--- src/rtl/uart_bus_master_if.sv ---
// Command/response handshake plus the 8-bit register bus of the UART peripheral.
// The master modport is the bus initiator's view. The slave modport is the host/peripheral side.
interface uart_bus_master_if;
  logic       cmd_valid;
  logic       cmd_ready;
  logic       cmd_write;
  logic [7:0] cmd_wdata;
  logic       rsp_valid;
  logic [7:0] rsp_data;
  logic       rsp_timeout;
  logic [1:0] bus_addr;
  logic       bus_ncs;
  logic       bus_nwe;
  logic       bus_nrst;
  logic [7:0] bus_dout;
  logic       bus_doe;
  logic [7:0] bus_din;

  modport master (
    input  cmd_valid, cmd_write, cmd_wdata, bus_din,
    output cmd_ready, rsp_valid, rsp_data, rsp_timeout,
    output bus_addr, bus_ncs, bus_nwe, bus_nrst, bus_dout, bus_doe
  );

  modport slave (
    output cmd_valid, cmd_write, cmd_wdata, bus_din,
    input  cmd_ready, rsp_valid, rsp_data, rsp_timeout,
    input  bus_addr, bus_ncs, bus_nwe, bus_nrst, bus_dout, bus_doe
  );
endinterface

--- src/rtl/uart_bus_master.sv ---
// Bus initiator for the UART register interface. Each command polls status (addr 0),
// then performs one data-register cycle (addr 1), then returns a single response pulse.
module uart_bus_master #(
  parameter int ACTIVE_CYCLES = 4,
  parameter int IDLE_CYCLES   = 2,
  parameter int POLL_MAX      = 255
) (
  input  logic              clk,
  input  logic              rst,
  uart_bus_master_if.master bus
);

  typedef enum logic [2:0] {S_IDLE, S_POLL, S_CHECK, S_XFER, S_RESP} cmd_state_t;
  typedef enum logic [1:0] {P_SETUP, P_ACTIVE, P_HOLD, P_GAP} bus_phase_t;

  localparam logic [3:0] ACT_LAST     = 4'(ACTIVE_CYCLES - 1);
  localparam logic [3:0] GAP_LAST     = 4'(IDLE_CYCLES - 1);
  localparam logic [7:0] POLL_LAST    = 8'(POLL_MAX - 1);
  localparam logic       POLL_LIMITED = (POLL_MAX != 0);

  cmd_state_t state, state_nx;
  bus_phase_t phase, phase_nx;
  logic [3:0] ph_cnt;
  logic [7:0] poll_cnt;
  logic       is_wr;
  logic       timed_out;
  logic [7:0] wr_byte_p0;
  logic [7:0] rd_byte_p1;

  logic ph_last, in_bus, wr_cyc, status_ok, poll_exhausted, take_cmd, sample_din;

  always_comb begin
    ph_last = 1'b1;
    case (phase)
      P_ACTIVE: ph_last = (ph_cnt == ACT_LAST);
      P_GAP:    ph_last = (ph_cnt == GAP_LAST);
      default:  ph_last = 1'b1;
    endcase
  end

  assign in_bus         = (state == S_POLL) || (state == S_XFER);
  assign wr_cyc         = (state == S_XFER) && is_wr;
  assign status_ok      = is_wr ? ~rd_byte_p1[0] : rd_byte_p1[1];
  assign poll_exhausted = POLL_LIMITED && (poll_cnt == POLL_LAST);
  assign take_cmd       = (state == S_IDLE) && bus.cmd_valid;
  // Data arrives at the edge that ends the last ACTIVE clock. Status polls and data reads share this register.
  assign sample_din     = in_bus && (phase == P_ACTIVE) && ph_last && !wr_cyc;

  always_comb begin
    state_nx = state;
    phase_nx = phase;
    if (in_bus && ph_last)
      phase_nx = (phase == P_GAP) ? P_SETUP : bus_phase_t'(phase + 2'd1);
    case (state)
      S_IDLE:  if (bus.cmd_valid) state_nx = S_POLL;
      S_POLL:  if ((phase == P_GAP) && ph_last) state_nx = S_CHECK;
      S_CHECK: begin
        if (status_ok)           state_nx = S_XFER;
        else if (poll_exhausted) state_nx = S_RESP;
        else                     state_nx = S_POLL;
      end
      S_XFER:  if ((phase == P_GAP) && ph_last) state_nx = S_RESP;
      S_RESP:  state_nx = S_IDLE;
      default: state_nx = S_IDLE;
    endcase
  end

  always_ff @(posedge clk) begin
    if (rst) begin
      state     <= S_IDLE;
      phase     <= P_SETUP;
      ph_cnt    <= 4'd0;
      poll_cnt  <= 8'd0;
      is_wr     <= 1'b0;
      timed_out <= 1'b0;
    end else begin
      state  <= state_nx;
      phase  <= phase_nx;
      ph_cnt <= (in_bus && !ph_last) ? ph_cnt + 4'd1 : 4'd0;
      if (take_cmd) begin
        is_wr     <= bus.cmd_write;
        poll_cnt  <= 8'd0;
        timed_out <= 1'b0;
      end else if ((state == S_CHECK) && !status_ok) begin
        poll_cnt  <= poll_cnt + 8'd1;
        timed_out <= poll_exhausted;
      end
    end
  end

  // Data path registers carry no reset. The outputs are gated by the control state instead.
  always_ff @(posedge clk) begin
    if (take_cmd)   wr_byte_p0 <= bus.cmd_wdata;
    if (sample_din) rd_byte_p1 <= bus.bus_din;
  end

  always_comb begin
    bus.cmd_ready   = (state == S_IDLE) && !rst;
    bus.rsp_valid   = (state == S_RESP);
    bus.rsp_timeout = (state == S_RESP) && timed_out;
    bus.rsp_data    = ((state == S_RESP) && !timed_out && !is_wr) ? rd_byte_p1 : 8'h00;
    bus.bus_addr    = (state == S_XFER) ? 2'd1 : 2'd0;
    bus.bus_ncs     = !(in_bus && (phase == P_ACTIVE));
    bus.bus_nwe     = !(wr_cyc && (phase == P_ACTIVE));
    bus.bus_doe     = wr_cyc && (phase != P_GAP);
    bus.bus_dout    = (wr_cyc && (phase != P_GAP)) ? wr_byte_p0 : 8'h00;
    bus.bus_nrst    = !rst;
  end

endmodule

--- src/flat_wrapper.sv ---
// flat-port wrapper written by rule: the top's interface ports become plain ports
module uart_bus_master_flat 
#(
  parameter int ACTIVE_CYCLES = 4,
  parameter int IDLE_CYCLES   = 2,
  parameter int POLL_MAX      = 255
)
  (clk, rst, bus_cmd_valid, bus_cmd_write, bus_cmd_wdata, bus_bus_din, bus_cmd_ready, bus_rsp_valid, bus_rsp_data, bus_rsp_timeout, bus_bus_addr, bus_bus_ncs, bus_bus_nwe, bus_bus_nrst, bus_bus_dout, bus_bus_doe);
  uart_bus_master_if bus_i ();
  input  logic clk;
  input  logic rst;
  input wire logic [$bits(bus_i.cmd_valid)-1:0] bus_cmd_valid;
  input wire logic [$bits(bus_i.cmd_write)-1:0] bus_cmd_write;
  input wire logic [$bits(bus_i.cmd_wdata)-1:0] bus_cmd_wdata;
  input wire logic [$bits(bus_i.bus_din)-1:0] bus_bus_din;
  output wire logic [$bits(bus_i.cmd_ready)-1:0] bus_cmd_ready;
  output wire logic [$bits(bus_i.rsp_valid)-1:0] bus_rsp_valid;
  output wire logic [$bits(bus_i.rsp_data)-1:0] bus_rsp_data;
  output wire logic [$bits(bus_i.rsp_timeout)-1:0] bus_rsp_timeout;
  output wire logic [$bits(bus_i.bus_addr)-1:0] bus_bus_addr;
  output wire logic [$bits(bus_i.bus_ncs)-1:0] bus_bus_ncs;
  output wire logic [$bits(bus_i.bus_nwe)-1:0] bus_bus_nwe;
  output wire logic [$bits(bus_i.bus_nrst)-1:0] bus_bus_nrst;
  output wire logic [$bits(bus_i.bus_dout)-1:0] bus_bus_dout;
  output wire logic [$bits(bus_i.bus_doe)-1:0] bus_bus_doe;
  assign bus_i.cmd_valid = bus_cmd_valid;
  assign bus_i.cmd_write = bus_cmd_write;
  assign bus_i.cmd_wdata = bus_cmd_wdata;
  assign bus_i.bus_din = bus_bus_din;
  assign bus_cmd_ready = bus_i.cmd_ready;
  assign bus_rsp_valid = bus_i.rsp_valid;
  assign bus_rsp_data = bus_i.rsp_data;
  assign bus_rsp_timeout = bus_i.rsp_timeout;
  assign bus_bus_addr = bus_i.bus_addr;
  assign bus_bus_ncs = bus_i.bus_ncs;
  assign bus_bus_nwe = bus_i.bus_nwe;
  assign bus_bus_nrst = bus_i.bus_nrst;
  assign bus_bus_dout = bus_i.bus_dout;
  assign bus_bus_doe = bus_i.bus_doe;
  uart_bus_master #(.ACTIVE_CYCLES(ACTIVE_CYCLES), .IDLE_CYCLES(IDLE_CYCLES), .POLL_MAX(POLL_MAX)) u_core (.clk(clk), .rst(rst), .bus(bus_i));
endmodule
--- config.mk ---
export PLATFORM = ihp-sg13g2
export DESIGN_NAME = uart_bus_master_flat
export DESIGN_NICKNAME = d
export VERILOG_FILES = /design/src/rtl/uart_bus_master_if.sv /design/src/rtl/uart_bus_master.sv /design/src/flat_wrapper.sv
export SDC_FILE = /design/constraint.sdc
export NUM_CORES = 1
export LEC_CHECK = 0
export BUFFER_PORTS_ARGS = -buffer_cell sg13g2_buf_4
export CAP_MARGIN = 10
export CORE_AREA = 18 18 111 114
export DETAILED_ROUTE_END_ITERATION = 8
export DIE_AREA = 0 0 129 132
export PLACE_DENSITY = 0.58
export SKIP_CTS_REPAIR_TIMING = 1
export SYNTH_ARGS = -nofsm -noshare
export SYNTH_HDL_FRONTEND = slang
export SYNTH_SLANG_ARGS = --single-unit
--- constraint.sdc ---
create_clock -name clk -period 3.1 [get_ports clk]
set_clock_uncertainty 0.2 [all_clocks]
set_input_delay 0.155 -clock clk [delete_from_list [all_inputs] [get_ports clk]]
set_output_delay 0.155 -clock clk [all_outputs]
set_load 0.05 [all_outputs]
==> flow_metrics.tcl, run 1 <==
set metrics [dict create \
    clock_path_buffers 2 \
    yosysMostFrequentCell "dfrbpq_1" \
    ys.flop_type "dfrbpq_1" \
    post-route-period-util_pct 53.9 \
    worstPathArrival_ns 1.32 \
    end_kind "output pin" \
    pwr-share-comb_pct 7.5 \
    die_y_um 132 \
    finalNonFillerCells 290 \
    nets 307 \
    setup_tns_ns 0 \
    cp-start-kind "register" \
    critPathMaxStageDelay_ns 0.31 \
    cts-root-buf "buf_4" \
    ys_top_cells_by_area "dfrbpq_1 (52%), mux2_1 (9.3%), and2_1 (5.8%)" \
    track_usage_pct 5.03 \
    cts_num_sinks 35 \
    seqPwrFrac_pct 68.9 \
    min_period_ns 1.67 \
    cp_data_required_time_ns 2.74 \
    drcViolationCount 0 \
    crit_type "register to output pin" \
    critPathBufInv 2 \
    clkPwrFrac_pct 23.6 \
    switchingPower_mw 0.144 \
    worstMarginPinSlew_ns 0.473 \
    path_delay_family "simple AND/OR/NAND/NOR gates" \
    hpwl_um 4460 \
    syn_inst 182 \
    routed_wl_um 5870 \
    synth_area_sq_um 3310 \
    wl_metal3_um 2560 \
    drt_iter0_drc 69 \
    n_tap_cell 0 \
    die_area_sq_um 17000 \
    maxCapViolCount 0 \
    yosysTopAreaCell "dfrbpq_1" \
    antenna_found_initial 0 \
    status "completed" \
    hold_path.class "register to register" \
    yosysSeqAreaShare_pct 51.8 \
    clock_latency_ns 0.23 \
    maxSlewHeadroom_pct 81.1 \
    path_clk_slew_ns 0.04 \
    ys_top_cells_by_count "dfrbpq_1 (35), and2_1 (21), mux2_1 (17)" \
    antenna_cells 0 \
    num_vias 1460 \
    peakVddDrop_uv 4450 \
    wire_per_inst_um 20.2 \
    slew_viol_final 0 \
    setup_violations 0 \
    drv_fanout 0 \
    final_util_pct 52.3 \
    syn2layout_area_growth_pct 38.2 \
    internal-power_mw 0.784 \
    antenna_left 0 \
    hold_viol_final 0 \
    io_pins 45 \
    cts_inserted_buffers 9 \
    synth.distinct_cells 34 \
    grt_first_pass_wirelength_um 9170 \
    first_pass_iters 4 \
    synth_top_area_share_pct 51.8 \
    cp_slowest_cell "nor4_2" \
    drive_gt1_share_pct 20.7 \
    synth-seq-cells 35 \
    gp_congestion 0.497 \
    die_w_um 129 \
    via_per_inst 5.03 \
    critPathMaxFanout 8 \
    avgSynthCellArea_sq_um 18.2 \
    total_power_mw 0.928 \
    grt_pass1_vias 1455 \
    swShare_pct 15.5 \
    crit_chain "inv_1, nand2_1, nor4_2, and2_1, buf_4" \
    floorplan.initialDensity_pct 37.8 \
    p_per_area_nw_per_um2 203 \
    wl_metal4_um 51 \
    grt_start_max_net_pins 9 \
    rows 25 \
    place_inst 257 \
    ys.warnings.count 1 \
    grt_setup_unrepaired "false" \
    grt-ovfl-total 0 \
    max_freq_mhz 598 \
    cts_tree "done" \
    cts_max_level 3 \
    core-area_sq_um 8750 \
    power_leakage_nw 286 \
    io_buffer_count 43 \
    wl_metal2_um 3260 \
]
==> kinds of logic (layout without fill, tap and decap cells) <==
kind of cell / after synthesis / count (layout) / synth area share, %
xor+xnor: 7 / 7 / 3.07
mux: 17 / 17 / 9.31
simple gates: 85 / 85 / 24.9
flops: 35 / 35 / 51.8
other cells: 2 / 36 / 0.438
compound gates: 19 / 19 / 5.53
buf+inv: 17 / 91 / 4.98
==> worst min-delay path: cells and delay by family, from the launching register on <==
family	cells	cell delay, ns
AO/OA/AOI/OAI	2	0.09
flip-flops	1	0.19
==> cells in the final DEF, fill, tap and decap left out, types with 6 or more instances in the layout <==
cell           synthesis  layout
buf_4                  1      52
nand2_1               11      11
xnor2_1                6       6
a21oi_1                8       8
inv_1                  9      14
o21ai_1                8       8
buf_1                  3       6
mux2_1                17      17
tiehi                  1      35
and2_1                21      21
dfrbpq_1              35      35
dlygate4sd3_1          0      19
nor2_1                15      15
==> layer usage <==
layer	track usage (%)	share of wire, %
Metal3	7.67	44
Metal4	0	0.87
Metal5	0	0
Metal2	13.0	56
==> final timing paths <==
check                           slack, ns                from  cells after the start                   end
worst max-delay path                 1.43     u_core.state[0]                      5       bus_rsp_data[1]
worst min-delay path                 0.12  u_core.poll_cnt[7]                      2    u_core.poll_cnt[7]
worst max register to register       1.57     u_core.state[0]                      4  u_core.rd_byte_p1[3]
worst min register to register       0.12  u_core.poll_cnt[7]                      2    u_core.poll_cnt[7]
==> power groups by stage <==
| stage | combinational (mW) | clock (mW) | sequential [mW] |
|---|---|---|---|
| global placement | 0.0541 | 0 | 0.646 |
| detailed placement | 0.0546 | 0 | 0.646 |
| finish | 0.0695 | 0.219 | 0.639 |
| CTS | 0.0550 | 0.230 | 0.639 |
| floorplan | 0.0357 | 0 | 0.643 |
| global route | 0.0766 | 0.249 | 0.641 |
==> area by class of cell <==
class / count / area (sq um)
flip-flops and latches: 35 / 1710
clock inverters: 5 / 27.2
multi-input cells: 128 / 1420
clock buffers: 9 / 131
inverters: 9 / 49.0
fillers: 512 / 4170
repair buffers: 68 / 978
tie cells: 36 / 261
==> sequential cells by signal (all words and copies together), names as in the netlist <==
register and flops:
u_core.rd_byte_p1 8, u_core.state 3, u_core.wr_byte_p0 8, u_core.poll_cnt 8, u_core.is_wr 1, u_core.phase 2
u_core.ph_cnt 4, u_core.timed_out 1
==> per-stage QoR <==
stage	setup slack (ns)	hold slack (ns)	cell area, sq um
finish	1.43	0.117	4580
global route	1.27	0.136	4580
CTS	1.40	-0.121	4270
detailed placement	1.56	0.108	4110
global placement	1.59	0.101	4110
floorplan	1.66	0.0643	3560
No activity file was read; power rests on OpenSTA's default activity.
==> run 2, diff against run 1 <==
- clock period: 3.1 -> 1.57 ns (I/O delays scaled with it)
==> run 2 against run 1 <==
Against the previous run:
- first-iteration DRC count shrank 26%
- setup slack got worse by 1.3 ns
- register-to-register slack got worse by 1.3 ns
- highest routed layer unchanged
- sequential share of layout area shrank 0.42 points
- final area rose by 1.3%
- non-clock buffer count is 6 higher
==> flow_metrics.tcl, run 2 (synthesized netlist as in run 1, its figures left out) <==
set metrics [dict create \
    num_vias 1432 \
    status "completed" \
    floorplan.initialDensity_pct 37.8 \
    antenna_cells 0 \
    top_regs "u_core.poll_cnt (8), u_core.rd_byte_p1 (8), u_core.wr_byte_p0 (8)" \
    clkPwrFrac_pct 23.6 \
    core-area_sq_um 8750 \
    rows 25 \
    mostFrequentLayoutCell "buf_4" \
    io_buffer_count 43 \
    first_pass_iters 4 \
    wire_per_inst_um 20.1 \
    antenna_found_initial 0 \
    path_clk_slew_ns 0.04 \
    peakVddDrop_uv 2930 \
    power_leakage_nw 283 \
    die_w_um 129 \
    p_per_area_nw_per_um2 396 \
    internal-power_mw 1.55 \
    hpwl_um 4620 \
    setup_violations 0 \
    max_freq_mhz 689 \
    pwr-share-comb_pct 7.7 \
    via_per_inst 4.84 \
    cts-root-buf "buf_4" \
    seqPwrFrac_pct 68.8 \
    gp_congestion 0.499 \
    nets 313 \
    routed_wl_um 5960 \
    slew_viol_final 0 \
    multi_input_area_sq_um 1420 \
    drive_gt1_share_pct 22.6 \
    cts_max_level 3 \
    grt_pass1_vias 1561 \
    maxSlewHeadroom_pct 87.2 \
    finalNonFillerCells 296 \
    hold_path.class "register to register" \
    n_tap_cell 0 \
    cts_num_sinks 35 \
    grt_first_pass_wirelength_um 9400 \
    fill_cells 524 \
    antenna_left 0 \
    critPathMaxFanout 8 \
    setup_tns_ns 0 \
    grt_start_max_net_pins 9 \
    total_power_mw 1.84 \
    swShare_pct 15.6 \
    cts_tree "done" \
    hold_viol_final 0 \
    track_usage_pct 5.08 \
    die_area_sq_um 17000 \
    crit_type "register to output pin" \
    end_kind "output pin" \
    drcViolationCount 0 \
    io_pins 45 \
    clock_latency_ns 0.22 \
    layout_common_cells "buf_4 (53), tiehi (35), dfrbpq_1 (33)" \
    syn2layout_area_growth_pct 40.1 \
    drv_fanout 0 \
    drt_iter0_drc 51 \
    switchingPower_mw 0.287 \
    min_period_ns 1.45 \
    post-route-period-util_pct 92.5 \
    seqCellArea_sq_um 1720 \
    place_inst 263 \
    maxCapViolCount 0 \
    cp_data_required_time_ns 1.29 \
    die_y_um 132 \
    cts_inserted_buffers 9 \
    worstPathArrival_ns 1.17 \
    worstMarginPinSlew_ns 0.321 \
    grt-ovfl-total 0 \
    cp-start-kind "register" \
    clock_path_buffers 2 \
]
==> run 2: cell count changes in the layout (fill, tap and decap cells not counted), sizes merged <==
cell,previous run,this run
buf,58,64
==> run 2: worst paths after layout <==
path	from	endpoint	slack, ns	depth (start not counted)
max	u_core.state[1]	bus_rsp_data[5]	0.12	6
min	u_core.rd_byte_p1[7]	u_core.rd_byte_p1[7]	0.12	1
max reg2reg	u_core.state[1]	u_core.poll_cnt[3]	0.23	5
min reg2reg	u_core.rd_byte_p1[7]	u_core.rd_byte_p1[7]	0.12	1
==> run 2: through the flow <==
step | cell area, sq um | utilization [%] | setup WS, ns | hold slack, ns
after global routing | 4640 | 53.0 | -0.00188 | 0.136
after floorplan | 3560 | - | 0.202 | -0.0122
final | 4640 | 53.0 | 0.119 | 0.117
after global placement | 4160 | 47.5 | 0.200 | 0.0690
after CTS | 4310 | 49.3 | -0.0464 | -0.172
after detailed placement | 4160 | 47.5 | 0.207 | 0.0723
==> run 2: final cells by class <==
class	instances	area share, %
sequential	35	37.0
multi-input combinational	128	30.6
timing repair buffer	74	22.3
tie	36	5.63
clock buffer	9	2.81
inverter	9	1.09
clock inverter	5	0.586
==> run 2: critical path, stage by stage (launching register included) <==
cell      delay (ns)
dfrbpq_1        0.24
inv_1           0.08
nand2_1         0.14
nor4_2          0.11
buf_2           0.15
and2_1          0.11
buf_4           0.12
==> run 2: per-layer routing <==
metal | global-route usage (%) | vias to the layer above | wire length [um]
Metal5 | 0 | - | 0
Metal4 | 0 | 0 | 54
Metal3 | 8.29 | 9 | 2580
Metal2 | 12.4 | 588 | 3330
Metal1 | - | 835 | -
==> run 2: power by group through the flow <==
stage | combinational (mW) | sequential, mW | clock [mW]
2_1_floorplan | 0.0705 | 1.27 | 0
3_3_place_gp | 0.109 | 1.27 | 0
3_5_place_dp | 0.110 | 1.28 | 0
4_1_cts | 0.111 | 1.26 | 0.459
5_1_grt | 0.153 | 1.27 | 0.493
6_report | 0.141 | 1.26 | 0.433
==> run 3, diff against run 2 <==
- CTS_BUF_LIST: unset -> sg13g2_buf_8
==> run 3 against run 2 <==
Against the previous run:
- final cell count is the same
- clock power grew 58%
- global-route usage shrank 0.11 points
- clock-buffer cell count is the same
- maximum frequency shrank 0.39%
- sequential power is essentially flat
- non-clock buffer count is the same
- flip-flop and latch count is the same
- critical path depth is the same
- final area grew 1.6%
- critical endpoint is now bus_bus_dout[7]
==> flow_metrics.tcl, run 3 (synthesized netlist as in run 1, its figures left out) <==
set metrics [dict create \
    critPathMaxFanout 8 \
    hpwl_um 4620 \
    rows 25 \
    worstMarginPinSlew_ns 0.326 \
    path_clk_slew_ns 0.03 \
    max_freq_mhz 686 \
    grt-ovfl-total 0 \
    drv_fanout 0 \
    path_depth 6 \
    top_layer "Metal4" \
    min_period_ns 1.46 \
    cpMostUsedCell "buf_2" \
    cts_tree "done" \
    grt_first_pass_wirelength_um 9350 \
    cts_inserted_buffers 9 \
    pre_cts_ws_ns 0.207 \
    first_pass_iters 3 \
    p_per_area_nw_per_um2 443 \
    wl_metal4_um 17 \
    fin_ws_ns 0.113 \
    crit_chain "buf_2, nor2_1, and4_1, buf_2, and2_1, buf_4" \
    drt_iter0_drc 49 \
    dpl_cell_area_sq_um 4160 \
    hold_viol_final 0 \
    via_per_inst 4.84 \
    wl_metal2_um 3330 \
    drive_gt1_share_pct 22.0 \
    cp_slowest_cell "dfrbpq_1" \
    cp-start-kind "register" \
    fin_area_sq_um 4710 \
    gp_congestion 0.499 \
    layout_common_cells "buf_4 (43), dfrbpq_1 (35), tiehi (35)" \
    cts_num_sinks 35 \
    power_leakage_nw 280 \
    grt_setup_unrepaired "false" \
    maxCapViolCount 0 \
    crit_type "register to output pin" \
    worstPathArrival_ns 1.18 \
    n_tap_cell 0 \
    io_pins 45 \
    grt_start_max_net_pins 9 \
    clock_path_buffers 2 \
    status "completed" \
    wire_per_inst_um 20.1 \
    setup_violations 0 \
    cp_data_required_time_ns 1.29 \
    hold_path.class "register to register" \
    mostFrequentLayoutCell "buf_4" \
    antenna_found_initial 0 \
    critPathMaxStageDelay_ns 0.23 \
    post-route-period-util_pct 92.8 \
    whs_path_depth 1 \
    wl_metal3_um 2600 \
    cts-root-buf "buf_8" \
    top_regs "u_core.poll_cnt (8), u_core.rd_byte_p1 (8), u_core.wr_byte_p0 (8)" \
    critPathBufInv 3 \
    setup_tns_ns 0 \
    core-area_sq_um 8750 \
    reg2reg_depth 5 \
    floorplan.initialDensity_pct 37.8 \
    nets 313 \
    routed_wl_um 5950 \
    syn2layout_area_growth_pct 42.3 \
    io_buffer_count 43 \
    slew_viol_final 0 \
    path_delay_family "simple AND/OR/NAND/NOR gates" \
    die_w_um 129 \
    die_y_um 132 \
    track_usage_pct 4.97 \
    clock_latency_ns 0.17 \
    multi_input_area_sq_um 1420 \
    die_area_sq_um 17000 \
    antenna_cells 0 \
    antenna_left 0 \
    peakVddDrop_uv 4280 \
    maxSlewHeadroom_pct 87.0 \
    drcViolationCount 0 \
    num_vias 1432 \
    seqCellArea_sq_um 1710 \
    grt_pass1_vias 1558 \
    fill_cells 521 \
    cts_max_level 3 \
    end_kind "output pin" \
]
==> run 3: through the flow <==
step	instances	total power [mW]	hold slack (ns)	util [%]
5_1_grt	296	2.16	0.131	53.8
3_3_place_gp	263	1.38	0.0690	47.5
2_1_floorplan	216	1.34	-0.0122	-
3_5_place_dp	263	1.39	0.0723	47.5
4_1_cts	277	2.08	-0.108	50.2
6_report	296	2.09	0.113	53.8
==> run 3: metal layers <==
layer	track usage, %	up-vias
Metal1	-	832
Metal2	12.0	598
Metal3	8.16	2
Metal4	0.0810	0
Metal5	0	-
==> run 3: where the power goes <==
part	internal [mW]	switching, mW
combinational	0.0844	0.0560
sequential	1.25	0.0167
clock	0.430	0.253
==> run 3: final timing paths <==
kind                                            from              endpoint  slack, ns
worst max-delay path                 u_core.state[2]       bus_bus_dout[7]       0.11
worst min-delay path            u_core.rd_byte_p1[7]  u_core.rd_byte_p1[7]       0.11
worst max register to register       u_core.state[0]    u_core.poll_cnt[3]       0.21
worst min register to register  u_core.rd_byte_p1[7]  u_core.rd_byte_p1[7]       0.11
==> run 3: area by class of cell <==
class	count	area share, %
clock buffers	9	4.50
clock inverters	5	0.577
inverters	9	1.08
multi-input cells	128	30.1
flip-flops and latches	35	36.4
tie cells	36	5.54
repair buffers	74	21.8
==> run 3: worst register-to-register path, stage delays in order, from the launching register on <==
cell	delay (ns)
dfrbpq_1	0.22
nand2b_2	0.15
or4_2	0.28
buf_2	0.13
or3_2	0.18
a21oi_1	0.07
